Note: the PDK is modified. The flow below ran on IHP SG13G2 with a modified .lib file, in which the cells' delays, pin capacitances and power were randomly rescaled. The results are therefore not those of the original IHP SG13G2. The other PDK files (.lef, .gds, wire RC) are unchanged.

File: config.mk
export PLATFORM = ihp-sg13g2
export DESIGN_NAME = uart_tx_arb
export DESIGN_NICKNAME = d
export VERILOG_FILES = /design/src/rtl/uart_pkg.sv /design/src/rtl/rr_pick.sv /design/src/rtl/uart_tx_arb.sv
export SDC_FILE = /design/constraint.sdc
export NUM_CORES = 1
export LEC_CHECK = 0
export ABC_AREA = 1
export BUFFER_PORTS_ARGS = -buffer_cell sg13g2_buf_2
export CAP_MARGIN = 5
export CORE_MARGIN = 20
export CORE_UTILIZATION = 48
export CTS_CLUSTER_DIAMETER = 200
export DETAILED_ROUTE_END_ITERATION = 12
export LIB_FILES = /design/modified/sg13g2_stdcell_typ_1p20V_25C.lib
export PLACE_DENSITY = 0.83
export SLEW_MARGIN = 20
export SYNTH_ARGS = -nofsm -noshare
export SYNTH_HDL_FRONTEND = slang
export SYNTH_SLANG_ARGS = --single-unit
File: constraint.sdc
create_clock -name clk -period 1.8 [get_ports clk]
set_clock_uncertainty 0.05 [all_clocks]
set_input_delay 0.09 -clock clk [delete_from_list [all_inputs] [get_ports clk]]
set_output_delay 0.09 -clock clk [all_outputs]
set_load 0.01 [all_outputs]
File: src/rtl/uart_pkg.sv
// Shared types for the UART transmitter arbiter: FSM state encoding and the
// requester index width.
package uart_pkg;

  typedef enum logic [1:0] {
    IDLE       = 2'd0,
    ISSUE      = 2'd1,
    WAIT_START = 2'd2,
    WAIT_DONE  = 2'd3
  } uart_arb_state_t;

  // Index width covering the largest supported requester count (8).
  localparam int unsigned UART_IDX_W = 3;

endpackage

File: src/rtl/rr_pick.sv
// Combinational round-robin picker: the first set request at ptr, ptr+1, ...
// wrapping modulo num_req wins.
module rr_pick
  import uart_pkg::*;
#(
  parameter int num_req = 4
) (
  input  logic [num_req-1:0]    req,
  input  logic [UART_IDX_W-1:0] ptr,
  output logic [num_req-1:0]    winner,
  output logic [UART_IDX_W-1:0] idx
);

  logic any_s;

  // Keep the request with the smallest rotating distance from ptr.
  always_comb begin
    int best_d;
    int d;
    logic take;
    best_d = num_req;
    d      = 0;
    take   = 1'b0;
    idx    = '0;
    any_s  = 1'b0;
    for (int i = 0; i < num_req; i++) begin
      d      = (i >= int'(ptr)) ? (i - int'(ptr)) : (i + num_req - int'(ptr));
      take   = req[i] && (d < best_d);
      best_d = take ? d : best_d;
      idx    = take ? UART_IDX_W'(i) : idx;
      any_s  = any_s | take;
    end
  end

  // One-hot view of the chosen index.
  always_comb begin
    winner = '0;
    for (int i = 0; i < num_req; i++) begin
      winner[i] = any_s && (idx == UART_IDX_W'(i));
    end
  end

endmodule

File: src/rtl/uart_tx_arb.sv
// Round-robin arbiter feeding one UART transmitter from num_req requesters.
// Define UART_TX_ARB_LOCK_EN to keep a requester granted until req_last.
module uart_tx_arb
  import uart_pkg::*;
#(
  parameter int num_req   = 4,
  parameter int data_bits = 8
) (
  input  logic                         clk,
  input  logic                         rst,
  input  logic [num_req-1:0]           req_vld,
  input  logic [num_req*data_bits-1:0] req_data,
  input  logic [num_req-1:0]           req_last,
  output logic [num_req-1:0]           req_rdy,
  output logic [data_bits-1:0]         tx_data_in,
  output logic                         tx_data_vld,
  input  logic                         tx_active,
  output logic [num_req-1:0]           grant,
  output logic                         busy
);

  uart_arb_state_t         state_r, state_nxt_s;
  logic [UART_IDX_W-1:0]   ptr_r, ptr_nxt_s, idx_s;
  logic [num_req-1:0]      grant_r, winner_s, pick_req_s, mask_s;
  logic [data_bits-1:0]    data_r, sel_data_s;
  logic                    tx_data_vld_r, sel_last_s, adv_s, accept_s;

  rr_pick #(.num_req(num_req)) u_rr_pick (
    .req    (pick_req_s),
    .ptr    (ptr_r),
    .winner (winner_s),
    .idx    (idx_s)
  );

  assign pick_req_s = req_vld & mask_s;
  // A grant is refused while reset is held so nothing is consumed unlatched.
  assign accept_s   = (state_r == IDLE) && !rst && (|pick_req_s);
  assign ptr_nxt_s  = (idx_s == UART_IDX_W'(num_req - 1)) ? '0 : (idx_s + UART_IDX_W'(1));

`ifdef UART_TX_ARB_LOCK_EN
  logic                  lock_r;
  logic [UART_IDX_W-1:0] owner_r;

  // While a packet is open only its owner may win.
  always_comb begin
    mask_s = '0;
    for (int i = 0; i < num_req; i++) begin
      mask_s[i] = !lock_r || (owner_r == UART_IDX_W'(i));
    end
  end

  assign adv_s = sel_last_s;

  // Packet lock: a character without req_last keeps the requester in possession.
  always_ff @(posedge clk or posedge rst) begin
    if (rst) begin
      lock_r  <= 1'b0;
      owner_r <= '0;
    end else if (accept_s) begin
      lock_r  <= !sel_last_s;
      owner_r <= idx_s;
    end
  end
`else
  logic unused_last_s;
  assign mask_s        = {num_req{1'b1}};
  assign adv_s         = 1'b1;
  assign unused_last_s = sel_last_s;
`endif

  // Steer the winning requester's character and last flag.
  always_comb begin
    sel_data_s = '0;
    sel_last_s = 1'b0;
    for (int i = 0; i < num_req; i++) begin
      sel_data_s = sel_data_s | (req_data[i*data_bits +: data_bits] & {data_bits{winner_s[i]}});
      sel_last_s = sel_last_s | (req_last[i] & winner_s[i]);
    end
  end

  // Next-state and accept strobe.
  always_comb begin
    state_nxt_s = state_r;
    req_rdy     = '0;
    case (state_r)
      IDLE: begin
        if (accept_s) begin
          req_rdy     = winner_s;
          state_nxt_s = ISSUE;
        end else begin
          state_nxt_s = IDLE;
        end
      end
      ISSUE: state_nxt_s = WAIT_START;
      WAIT_START: begin
        if (tx_active) begin
          state_nxt_s = WAIT_DONE;
        end else begin
          state_nxt_s = WAIT_START;
        end
      end
      WAIT_DONE: begin
        if (!tx_active) begin
          state_nxt_s = IDLE;
        end else begin
          state_nxt_s = WAIT_DONE;
        end
      end
      default: state_nxt_s = IDLE;
    endcase
  end

  // State, pointer, grant and the held character.
  always_ff @(posedge clk or posedge rst) begin
    if (rst) begin
      state_r       <= IDLE;
      ptr_r         <= '0;
      grant_r       <= '0;
      data_r        <= '0;
      tx_data_vld_r <= 1'b0;
    end else begin
      state_r       <= state_nxt_s;
      tx_data_vld_r <= accept_s;
      if (accept_s) begin
        grant_r <= winner_s;
        data_r  <= sel_data_s;
        if (adv_s) begin
          ptr_r <= ptr_nxt_s;
        end
      end else if ((state_r == WAIT_DONE) && !tx_active) begin
        grant_r <= '0;
      end
    end
  end

  assign grant       = grant_r;
  assign tx_data_in  = data_r;
  assign tx_data_vld = tx_data_vld_r;
  assign busy        = (state_r != IDLE);

endmodule
File: ihp-sg13g2_excerpts/config.mk
# Excerpt of ihp-sg13g2/config.mk
# The design's config.mk overrides what is set with ?=.
export DONT_USE_CELLS += \
sg13g2_lgcp_1 \
sg13g2_sighold \
sg13g2_slgcp_1 \
sg13g2_dfrbp_2
export CORE_MARGIN ?= 17.5
export PLACE_DENSITY ?= 0.65
export MIN_ROUTING_LAYER    ?= Metal2
export MAX_ROUTING_LAYER    ?= Metal5
File: ihp-sg13g2_excerpts/tech.lef
# Excerpt of ihp-sg13g2/lef/sg13g2_tech.lef
LAYER Metal1
  TYPE ROUTING ;
  DIRECTION HORIZONTAL ;
  PITCH 0.42 ;
  WIDTH 0.16 ;
END Metal1
LAYER Metal2
  TYPE ROUTING ;
  DIRECTION VERTICAL ;
  PITCH 0.48 ;
  WIDTH 0.20 ;
END Metal2
LAYER Metal3
  TYPE ROUTING ;
  DIRECTION HORIZONTAL ;
  PITCH 0.42 ;
  WIDTH 0.20 ;
END Metal3
LAYER Metal4
  TYPE ROUTING ;
  DIRECTION VERTICAL ;
  PITCH 0.48 ;
  WIDTH 0.20 ;
END Metal4
LAYER Metal5
  TYPE ROUTING ;
  DIRECTION HORIZONTAL ;
  PITCH 0.42 ;
  WIDTH 0.20 ;
END Metal5
# Excerpt of ihp-sg13g2/lef/sg13g2_stdcell.lef
SITE CoreSite
  CLASS CORE ;
  SIZE 0.48 BY 3.78 ;
END CoreSite
File: ihp-sg13g2_excerpts/setRC.tcl
# Excerpt of ihp-sg13g2/setRC.tcl
# kohm/um and pF/um, for estimates until the routed wires are extracted.
set_layer_rc -layer Metal2 -resistance 2.53519E-03 -capacitance 1.69121E-04
set_layer_rc -layer Metal3 -resistance 1.54329E-03 -capacitance 1.82832E-04
set_layer_rc -layer Metal4 -resistance 6.31424E-04 -capacitance 1.66454E-04
set_layer_rc -layer Metal5 -resistance 6.84051E-04 -capacitance 8.57431E-05
set_wire_rc -signal -resistance 2.07259E-03 -capacitance 1.73072E-04
set_wire_rc -clock -resistance 2.48603E-03 -capacitance 1.44812E-04
File: ihp-sg13g2_excerpts/modified/cells.lib
/* Modified .lib (not the original IHP SG13G2 values) */
/* Excerpt of the modified library that the flow read. It holds, for a selection of cell families,
   the type with the most instances after synthesis (run 1). It also covers part of the worst setup
   path after synthesis (run 1). Delay tables are given for some arcs of that path, cut to the rows
   and columns near its slews and loads. Further tables are examples, with their first few index
   points only. Other cells, attributes and tables are omitted. */
/* /design/modified/sg13g2_stdcell_typ_1p20V_25C.lib (modified) */
library (sg13g2_stdcell_typ_1p20V_25C) {
  delay_model : table_lookup;
  capacitive_load_unit (1,pf);
  leakage_power_unit : "1pW";
  time_unit : "1ns";
  voltage_unit : "1V";
  input_threshold_pct_fall : 50;
  input_threshold_pct_rise : 50;
  nom_voltage : 1.2;
  output_threshold_pct_fall : 50;
  output_threshold_pct_rise : 50;
  slew_lower_threshold_pct_fall : 20;
  slew_lower_threshold_pct_rise : 20;
  slew_upper_threshold_pct_fall : 80;
  slew_upper_threshold_pct_rise : 80;
  power_lut_template (POWER_7x7ds1) {
    variable_1 : input_transition_time;
    variable_2 : total_output_net_capacitance;
  }
  lu_table_template (TIMING_DELAY_7x7ds1) {
    variable_1 : input_net_transition;
    variable_2 : total_output_net_capacitance;
  }
  power_lut_template (passive_POWER_7x1ds1) {
    variable_1 : input_transition_time;
  }
  cell (sg13g2_a21o_1) {
    area : 12.7008;
    cell_leakage_power : 68.0673;
    pin (X) {
      direction : "output";
      function : "((A1*A2)+B1)";
      max_capacitance : 0.3;
      timing () {
        related_pin : "A1";
        timing_sense : positive_unate;
        timing_type : combinational;
        cell_rise (TIMING_DELAY_7x7ds1) {
          index_1 ("0.0186, 0.0966");
          index_2 ("0.001, 0.0234, 0.039");
          values ( \
            "0.107422, 0.201442, 0.259979", \
            "0.155135, 0.24932, 0.30783" \
          );
        }
      }
    }
    pin (A1) {
      direction : "input";
      capacitance : 0.00331545;
    }
    pin (A2) {
      direction : "input";
      capacitance : 0.00342495;
    }
    pin (B1) {
      direction : "input";
      capacitance : 0.00321059;
    }
  }
  cell (sg13g2_buf_4) {
    area : 14.5152;
    cell_leakage_power : 168.677;
    pin (X) {
      direction : "output";
      function : "A";
      max_capacitance : 1.2;
      timing () {
        related_pin : "A";
        timing_sense : positive_unate;
        timing_type : combinational;
        cell_fall (TIMING_DELAY_7x7ds1) {
          index_1 ("0.0186, 0.0966");
          index_2 ("0.001, 0.0936, 0.156");
          values ( \
            "0.063069, 0.127912, 0.16368", \
            "0.100844, 0.166706, 0.202631" \
          );
        }
      }
    }
    pin (A) {
      direction : "input";
      capacitance : 0.00359109;
    }
  }
  cell (sg13g2_dfrbpq_1) {
    area : 48.9888;
    cell_leakage_power : 209.312;
    pin (Q) {
      direction : "output";
      function : "IQ";
      max_capacitance : 0.3;
      timing () {
        related_pin : "CLK";
        timing_sense : non_unate;
        timing_type : rising_edge;
        cell_rise (TIMING_DELAY_7x7ds1) {
          index_1 ("0.0186, 0.0966");
          index_2 ("0.0234, 0.039");
          values ( \
            "0.23928, 0.286062", \
            "0.280478, 0.327385" \
          );
        }
      }
    }
    pin (CLK) {
      direction : "input";
      capacitance : 0.00301895;
      internal_power () {
        rise_power (passive_POWER_7x1ds1) {
          index_1 ("0.0186, 0.0966");
          values ( \
            "0.0127038, 0.0122596" \
          );
        }
      }
    }
    pin (D) {
      direction : "input";
      capacitance : 0.00154739;
    }
    pin (RESET_B) {
      direction : "input";
      capacitance : 0.00554446;
    }
    ff (IQ,IQN) {
      clear : "RESET_B'";
      clocked_on : "CLK";
      next_state : "D";
    }
  }
  cell (sg13g2_inv_1) {
    area : 5.4432;
    cell_leakage_power : 23.3112;
    pin (Y) {
      direction : "output";
      function : "!(A)";
      max_capacitance : 0.3;
    }
    pin (A) {
      direction : "input";
      capacitance : 0.00341227;
    }
  }
  cell (sg13g2_inv_4) {
    area : 10.8864;
    pin (Y) {
      direction : "output";
      function : "!(A)";
      max_capacitance : 1.2;
      timing () {
        related_pin : "A";
        timing_sense : negative_unate;
        timing_type : combinational;
        cell_fall (TIMING_DELAY_7x7ds1) {
          index_1 ("0.0186, 0.0966, 0.174");
          index_2 ("0.001, 0.0936");
          values ( \
            "0.015614, 0.0692297", \
            "0.0307011, 0.11297", \
            "0.0383365, 0.145562" \
          );
        }
      }
    }
    pin (A) {
      direction : "input";
      capacitance : 0.0133531;
    }
  }
  cell (sg13g2_nand2_1) {
    area : 7.2576;
    cell_leakage_power : 29.2484;
    pin (Y) {
      direction : "output";
      function : "!(A*B)";
      max_capacitance : 0.3;
      timing () {
        related_pin : "B";
        timing_sense : negative_unate;
        timing_type : combinational;
        cell_rise (TIMING_DELAY_7x7ds1) {
          index_1 ("0.0186, 0.0966");
          index_2 ("0.001, 0.0234");
          values ( \
            "0.0217129, 0.0739943", \
            "0.042834, 0.109448" \
          );
        }
      }
      internal_power () {
        related_pin : "B";
        rise_power (POWER_7x7ds1) {
          index_1 ("0.0186, 0.0966");
          index_2 ("0.001, 0.0234");
          values ( \
            "0.00226342, 0.00243461", \
            "0.00208641, 0.00227666" \
          );
        }
      }
    }
    pin (A) {
      direction : "input";
      capacitance : 0.00343426;
    }
    pin (B) {
      direction : "input";
      capacitance : 0.00354396;
    }
  }
  cell (sg13g2_nor2_1) {
    area : 7.2576;
    cell_leakage_power : 61.3634;
    pin (Y) {
      direction : "output";
      function : "!(A+B)";
      max_capacitance : 0.3;
      internal_power () {
        related_pin : "B";
        rise_power (POWER_7x7ds1) {
          index_1 ("0.0186, 0.0966, 0.174");
          index_2 ("0.001, 0.0234, 0.039");
          values ( \
            "0.00218997, 0.00259958, 0.00260204", \
            "0.00210819, 0.00235125, 0.00238608", \
            "0.00225926, 0.00232957, 0.00234823" \
          );
        }
      }
    }
    pin (A) {
      direction : "input";
      capacitance : 0.00352719;
    }
    pin (B) {
      direction : "input";
      capacitance : 0.00338611;
    }
  }
  cell (sg13g2_nor2_2) {
    area : 10.8864;
    pin (Y) {
      direction : "output";
      function : "!(A+B)";
      max_capacitance : 0.3;
      timing () {
        related_pin : "B";
        timing_sense : negative_unate;
        timing_type : combinational;
        cell_rise (TIMING_DELAY_7x7ds1) {
          index_1 ("0.0186, 0.0966");
          index_2 ("0.001, 0.0234");
          values ( \
            "0.0217426, 0.069522", \
            "0.0361094, 0.0932694" \
          );
        }
      }
    }
    pin (A) {
      direction : "input";
      capacitance : 0.00673185;
    }
    pin (B) {
      direction : "input";
      capacitance : 0.00650101;
    }
  }
  cell (sg13g2_o21ai_1) {
    area : 9.072;
    cell_leakage_power : 86.1152;
    pin (Y) {
      direction : "output";
      function : "!((A1+A2)*B1)";
      max_capacitance : 0.3;
      timing () {
        related_pin : "A2";
        timing_sense : negative_unate;
        timing_type : combinational;
        cell_rise (TIMING_DELAY_7x7ds1) {
          index_1 ("0.0186, 0.0966");
          index_2 ("0.0234, 0.039, 0.0648");
          values ( \
            "0.164437, 0.246039, 0.380842", \
            "0.191514, 0.273384, 0.408277" \
          );
        }
      }
    }
    pin (A1) {
      direction : "input";
      capacitance : 0.00458531;
    }
    pin (A2) {
      direction : "input";
      capacitance : 0.00454322;
    }
    pin (B1) {
      direction : "input";
      capacitance : 0.0043651;
    }
  }
}
Results with the modified .lib:
The excerpt's cells in the synthesized netlist (run 1).
Instances and area: nor2_1 (number 41, area 297.6 µm²); nand2_1 (number 25, area 181.4 µm²); dfrbpq_1 (number 17, area 832.8 µm²); inv_1 (number 14, area 76.2 µm²); o21ai_1 (number 7, area 63.5 µm²); inv_4 (number 3, area 32.7 µm²); nor2_2 (number 3, area 32.7 µm²); buf_4 (number 2, area 29.0 µm²); a21o_1 (number 1, area 12.7 µm²); types not in the excerpt (10) (number 50, area 477.2 µm²); total (number 163, area 2035.8 µm²).

Slew, load and delay along the worst setup path after synthesis (run 1). OpenSTA, ideal clock, no wires.

Kind: reg-to-reg. Launch clock arrival: 0.0000 ns.

Arc by arc: dfrbpq_1 (timing arc CLK -> Q, edges rise -> rise, input slew 0.0000 ns, output load 0.0274 pF, cell delay 0.2416 ns); inv_4 (timing arc A -> Y, edges rise -> fall, input slew 0.1289 ns, output load 0.0170 pF, cell delay 0.0499 ns); nor2_2 (timing arc B -> Y, edges fall -> rise, input slew 0.0353 ns, output load 0.0070 pF, cell delay 0.0380 ns); inv_1 (timing arc A -> Y, edges rise -> fall, input slew 0.0374 ns, output load 0.0031 pF, cell delay 0.0288 ns); nor2b_2 (timing arc B_N -> Y, edges fall -> fall, input slew 0.0190 ns, output load 0.0064 pF, cell delay 0.0541 ns); nor2b_2 (timing arc A -> Y, edges fall -> rise, input slew 0.0195 ns, output load 0.0307 pF, cell delay 0.0836 ns); inv_4 (timing arc A -> Y, edges rise -> fall, input slew 0.0997 ns, output load 0.0206 pF, cell delay 0.0486 ns); nand2_2 (timing arc A -> Y, edges fall -> rise, input slew 0.0338 ns, output load 0.0119 pF, cell delay 0.0336 ns); nand2_2 (timing arc B -> Y, edges rise -> fall, input slew 0.0306 ns, output load 0.0076 pF, cell delay 0.0425 ns); o21ai_1 (timing arc A2 -> Y, edges fall -> rise, input slew 0.0325 ns, output load 0.0243 pF, cell delay 0.1741 ns); nand4_1 (timing arc A -> Y, edges rise -> fall, input slew 0.2056 ns, output load 0.0034 pF, cell delay 0.1064 ns); buf_4 (timing arc A -> X, edges fall -> fall, input slew 0.0858 ns, output load 0.0304 pF, cell delay 0.1165 ns); nor2_2 (timing arc B -> Y, edges fall -> rise, input slew 0.0401 ns, output load 0.0170 pF, cell delay 0.0616 ns); nand2_1 (timing arc A -> Y, edges rise -> fall, input slew 0.0674 ns, output load 0.0034 pF, cell delay 0.0457 ns); nand2_1 (timing arc B -> Y, edges fall -> rise, input slew 0.0336 ns, output load 0.0015 pF, cell delay 0.0271 ns).

Data arrival time: 1.1520 ns. Required time: 1.6256 ns. Path slack: 0.4735 ns.

Results with the modified .lib:
==> results of run 1 <==
-- cell families (layout without fill, tap and decap cells) --
logic type	Yosys count	in the layout
AO/OA/AOI/OAI	9	9
AND/OR/NAND/NOR	116	116
flip-flops	17	17
buffers and inverters	21	90
-- what timing repair did --
item / 4_1_cts / 5_1_grt
setup endpoints to repair: 0 / 2
resized for setup: 0 / 2
setup buffers: 0 / 1
-- final timing paths --
kind	to	slack, ns	depth (start not counted)
setup / recovery	req_rdy[2]	0.14	14
hold / removal	tx_data_in[4]	0.009	3
setup reg to reg	tx_data_in[6]	0.24	17
hold reg to reg	tx_data_in[6]	0.25	2
max in group asynchronous	grant[0]	1.19	3
min in group asynchronous	grant[2]	0.21	2
-- layer usage --
metal   global-route usage [%]  vias to the layer above  wire (um)
Metal1                       -                      646          -
Metal2                    19.2                      507       2910
Metal3                    9.43                       46       2070
Metal4                       0                        0        283
Metal5                       0                        -          0
-- registers in the layout, indices dropped and copies added, names as in the netlist --
| name | count |
|---|---|
| ptr_r | 2 |
| tx_data_vld | 1 |
| state_r | 2 |
| grant | 4 |
| tx_data_in | 8 |
-- critical path: stages (launching register included) --
cell      delay [ns]
dfrbpq_1        0.29
inv_4           0.06
nor2_2          0.04
inv_1           0.03
nor2b_2         0.06
nor2b_2         0.10
nor2_1          0.05
nor2b_1         0.05
nor2_1          0.04
nor2_1          0.05
nor2b_1         0.07
nor2_1          0.22
nand2_1         0.13
inv_1           0.05
buf_2           0.08
-- power by group --
group | switching (mW) | internal, mW
sequential | 0.0748 | 0.843
clock | 0.0998 | 0.0667
combinational | 0.361 | 0.286
total | 0.535 | 1.20
-- metrics by stage --
step | TNS [ns] | worst slack, ns
3_3_place_gp | 0 | 0.363
3_5_place_dp | 0 | 0.287
5_1_grt | -0.0220 | -0.0121
6_report | 0 | 0.140
4_1_cts | 0 | 0.0855
2_1_floorplan | 0 | 0.474
-- cell usage after synthesis (2+ instances only) --
cell type	number
nor2b_2	4
nor2_2	3
nor2b_1	24
inv_4	3
buf_1	2
buf_4	2
nor2_1	41
nand2b_1	3
nand2_2	2
dfrbpq_1	17
o21ai_1	7
nand2_1	25
inv_1	14
nand3_1	6
nor3_1	6
-- layout make-up --
class / count / share of cell area, %
repair buffers: 65 / 21.8
clock inverters: 3 / 0.621
multi-input cells: 125 / 39.9
flip-flops and latches: 17 / 31.7
clock buffers: 5 / 1.72
inverters: 17 / 4.21
==> run_results.csv, run 1 <==
group,metric,value,unit
run_status,status,"complete, no violations",
min_path,min_path_type,"in -> reg",
worst_setup_path,worstPathMaxFanout,8,
drt,antenna_left,0,
final_layout,final_cell_mix,"buf_2, nor2_1, nand2_1",
clock_tree,cts_root_buf,"buf_2",
synth,synthFlopType,"dfrbpq_1",
power,power.density,658,nW/um^2
drt,first_pass_iters,4,
floorplan,core,3920,um^2
synth,synth.net_count,206,
drt,detail_route.wl_per_cell,22.7,um
synth,synth_compound_area_share,4.19,%
floorplan,chipHeight,105,um
drt,drc,0,
timing,maxSlewViolCount,0,
synth,synth_top_area_cell,"dfrbpq_1",
final_layout,final_common_cell,"buf_2",
global_route,grt_antenna_before_repair,0,
global_route,grt_usage,6.82,%
worst_setup_path,start_kind,"flop",
final_layout,fin_util,67.1,%
timing,fin_crit_sh,92.2,%
synth,synth_xor_area_share,0,%
timing,setup_viol,0,
worst_setup_path,cp-end-kind,"output pin",
power,ir_drop,0.00722,V
synth,syn_area,2040,um^2
place,dpl_cell_area,2560,um^2
worst_setup_path,crit_type,"reg -> out",
synth,yosys.cell_types.count,19,
synth,yosys_warnings,1,
synth,synthTopCellsByArea,"dfrbpq_1, nor2_1, nor2b_1",
synth,syn_area_per_cell,12.5,um^2
final_layout,n_antenna_cell,0,
timing,min_period,1.66,ns
floorplan,die_w,105,um
synth,syn_inst,163,
final_layout,fin_cells,232,
timing,max_freq,0.603,GHz
place,dpl.cell_count,223,
timing,rsz0062_at_grt,"true",
worst_setup_path,startpoint,"ptr_r[1]",
power,finalPower,1.73,mW
worst_setup_path,regToRegStartpoint,"ptr_r[1]",
job,maxCapViolCount,0,
final_layout,multi_input_area,1050,um^2
clock_tree,cts_hold_buf,0,
place,gp_congestion,0.562,
place,port_buffers,56,
global_route,grt_pass1_vias,1246,
timing,tightestPinTransition,0.262,ns
synth,ys_seq_area_share,40.9,%
global_route,grt_pass1_wl,8.14,mm
synth,muxShareOfSynthArea,0,%
floorplan,num_tap_cells,0,
clock_tree,cts_tree,"built",
floorplan,start_util,51.9,%
timing,drv_fanout,0,
power,leakagePower,48.7,nW
clock_tree,clock_sinks,17,
global_route,grt_start_max_net_pins,9,
final_layout,drive_gt1_share,32.8,%
final_layout,nNetsFinal,274,
min_path,hp-start,"req_data[4]",
synth,netlist.area_leader.share,40.9,%
timing,hold_viol_final,0,
drt,drt-total-wl,5.26,mm
synth,ys_ff_latch,17,
synth,synth_simple_gate_area_share,47.4,%
final_layout,stdcell_area,2630,um^2
worst_setup_path,required,1.66,ns
final_layout,seqCellArea,835,um^2
global_route,overflow,0,
clock_tree,cts_made_buffers,5,
drt,vias,1199,
clock_tree,htree_levels,2,
clock_tree,clk_path_buf_depth,2,
timing,max_slew_margin,89.5,%
final_layout,area_growth,29.2,%
floorplan,io_pins,61,
timing,fin_hold_ws,0.00911,ns
synth,synth_comb_area_leader,"simple AND/OR/NAND/NOR gates",
floorplan,rows,16,
floorplan,die-area,11100,um^2
drt,drt_iter0_markers,85,
final_layout,fill_cells,208,
worst_setup_path,cp_data_arrival_time,1.52,ns
clock_tree,clk_latency,0.19,ns
drt,via_per_inst,5.17,
place,dp_hpwl,4.39,mm
clock_tree,clk_pin_slew,0.07,ns
No activity file was read; power rests on OpenSTA's default activity.
==> inputs of run 2 (changes only) <==
--- a/config.mk
+++ b/config.mk
@@ -8,7 +8,7 @@
 export ABC_AREA = 1
 export BUFFER_PORTS_ARGS = -buffer_cell sg13g2_buf_2
 export CAP_MARGIN = 5
-export CORE_MARGIN = 20
+export CORE_MARGIN = 24
 export CORE_UTILIZATION = 48
 export CTS_CLUSTER_DIAMETER = 200
 export DETAILED_ROUTE_END_ITERATION = 12
Results with the modified .lib:
==> run_results.csv, run 2 (synthesis results as in run 1) <==
group,metric,value,unit
run_status,status,"complete, no violations",
clock_tree,clock_sinks,17,
clock_tree,clk_pin_slew,0.07,ns
final_layout,area_growth,30.9,%
place,dpl_cell_area,2560,um^2
global_route,grt_antenna_before_repair,0,
clock_tree,cts_tree,"built",
worst_setup_path,crit_path_cell_trace,"inv_4, nor2_2, inv_1, nor2b_2, nor2b_2, nor2b_1, nor2b_1, nor2_1, nor2_1, nor2_1, nor2b_1, nor2_2, nand2_1, inv_1, buf_2",
final_layout,nNetsFinal,276,
global_route,grt_usage,5.77,%
timing,max_freq,0.619,GHz
worst_setup_path,cp_data_arrival_time,1.48,ns
clock_tree,cts_made_buffers,5,
drt,vias,1237,
floorplan,die-area,12800,um^2
timing,min_period,1.62,ns
final_layout,final_common_cell,"buf_2",
final_layout,n_antenna_cell,0,
clock_tree,clk_latency,0.20,ns
place,gp_congestion,0.579,
worst_setup_path,critPathSlowestCell,"dfrbpq_1",
global_route,overflow,0,
place,port_buffers,56,
timing,hold_viol_final,0,
place,dp_slack,0.316,ns
worst_setup_path,required,1.66,ns
floorplan,chipHeight,113,um
final_layout,final_cell_mix,"buf_2, nor2_1, nand2_1",
final_layout,fill_cells,222,
drt,detail_route.wl_per_cell,22.7,um
worst_setup_path,worstPathMaxFanout,8,
final_layout,multi_input_area,1050,um^2
worst_setup_path,cpPeakStageDelay,0.29,ns
timing,max_slew_margin,90.8,%
floorplan,rows,16,
timing,fin_hold_ws,0.0384,ns
floorplan,io_pins,61,
drt,antenna_left,0,
timing,fin_crit_sh,89.8,%
worst_setup_path,cp-end-kind,"output pin",
timing,maxSlewViolCount,0,
floorplan,num_tap_cells,0,
drt,wl_metal3,2.28,mm
worst_setup_path,crit_type,"reg -> out",
place,dpl.cell_count,223,
place,dp_hpwl,4.41,mm
worst_setup_path,path_buf_inv,4,
drt,drt-total-wl,5.32,mm
drt,drt_iter0_markers,63,
worst_setup_path,start_kind,"flop",
drt,dr_wl_metal4,195,um
floorplan,start_util,51.9,%
floorplan,core,3920,um^2
final_layout,largest_reg_flops,8,
power,finalPower,1.72,mW
clock_tree,htree_levels,2,
drt,drc,0,
final_layout,fin_util,68.0,%
global_route,grt_pass1_wl,7.85,mm
power,power.density,645,nW/um^2
timing,tns,0,ns
global_route,grt_start_max_net_pins,9,
final_layout,stdcell_area,2670,um^2
job,maxCapViolCount,0,
min_path,min_path_type,"in -> reg",
timing,tightestPinTransition,0.231,ns
clock_tree,cts_root_buf,"buf_2",
drt,via_per_inst,5.29,
drt,first_pass_iters,4,
drt,dr.max_layer_used,"Metal4",
power,leakagePower,46.9,nW
worst_setup_path,critical-path-top-delay-family,"simple AND/OR/NAND/NOR gates",
timing,drv_fanout,0,
global_route,grt_pass1_vias,1205,
timing,finalWorstSetupSlack,0.184,ns
floorplan,die_w,113,um
worst_setup_path,rrSetupSlack,0.22,ns
clock_tree,clk_path_buf_depth,2,
final_layout,drive_gt1_share,32.5,%
final_layout,fin_cells,234,
drt,metal2_length,2.84,mm
final_layout,seqCellArea,833,um^2
timing,rsz0062_at_grt,"false",
timing,setup_viol,0,
power,ir_drop,0.00825,V
## run 2: cell type report
| class | count | area share (%) |
|---|---|---|
| Timing Repair Buffer | 67 | 22.8 |
| Sequential cell | 17 | 31.2 |
| Inverter | 17 | 4.08 |
| Clock buffer | 5 | 1.70 |
| Clock inverter | 3 | 0.613 |
| Multi-Input combinational cell | 125 | 39.6 |
## run 2: final timing paths
check,start,cells past startpoint,to
setup / recovery,ptr_r[1],15,req_rdy[2]
hold / removal,tx_active,3,state_r[1]
setup reg to reg,ptr_r[1],17,tx_data_in[7]
hold reg to reg,tx_data_in[7],2,tx_data_in[7]
max in group asynchronous,rst,3,tx_data_in[1]
min in group asynchronous,rst,2,grant[2]
## run 2: layer usage
layer,GRT usage [%],up-vias
Metal3,8.65,43
Metal4,0.302,0
Metal1,-,649
Metal2,14.9,545
Metal5,0,-
## run 2: repair_timing
action	CTS	global route
setup buffers	0	1
resized for setup	0	1
hold endpoints to repair	1	1
setup endpoints to repair	0	2
hold buffers	1	1
## run 2: where the power goes
group          internal (mW)  switching [mW]
registers              0.841          0.0706
logic                  0.290           0.354
clock network         0.0666          0.0973
total                   1.20           0.522
## run 2: worst register-to-register path, delay by kind of cell (launching register included)
family | cells | stage delay, ns
buffers and inverters | 3 | 0.25
and+or+nand+nor | 14 | 0.87
DFF | 1 | 0.29
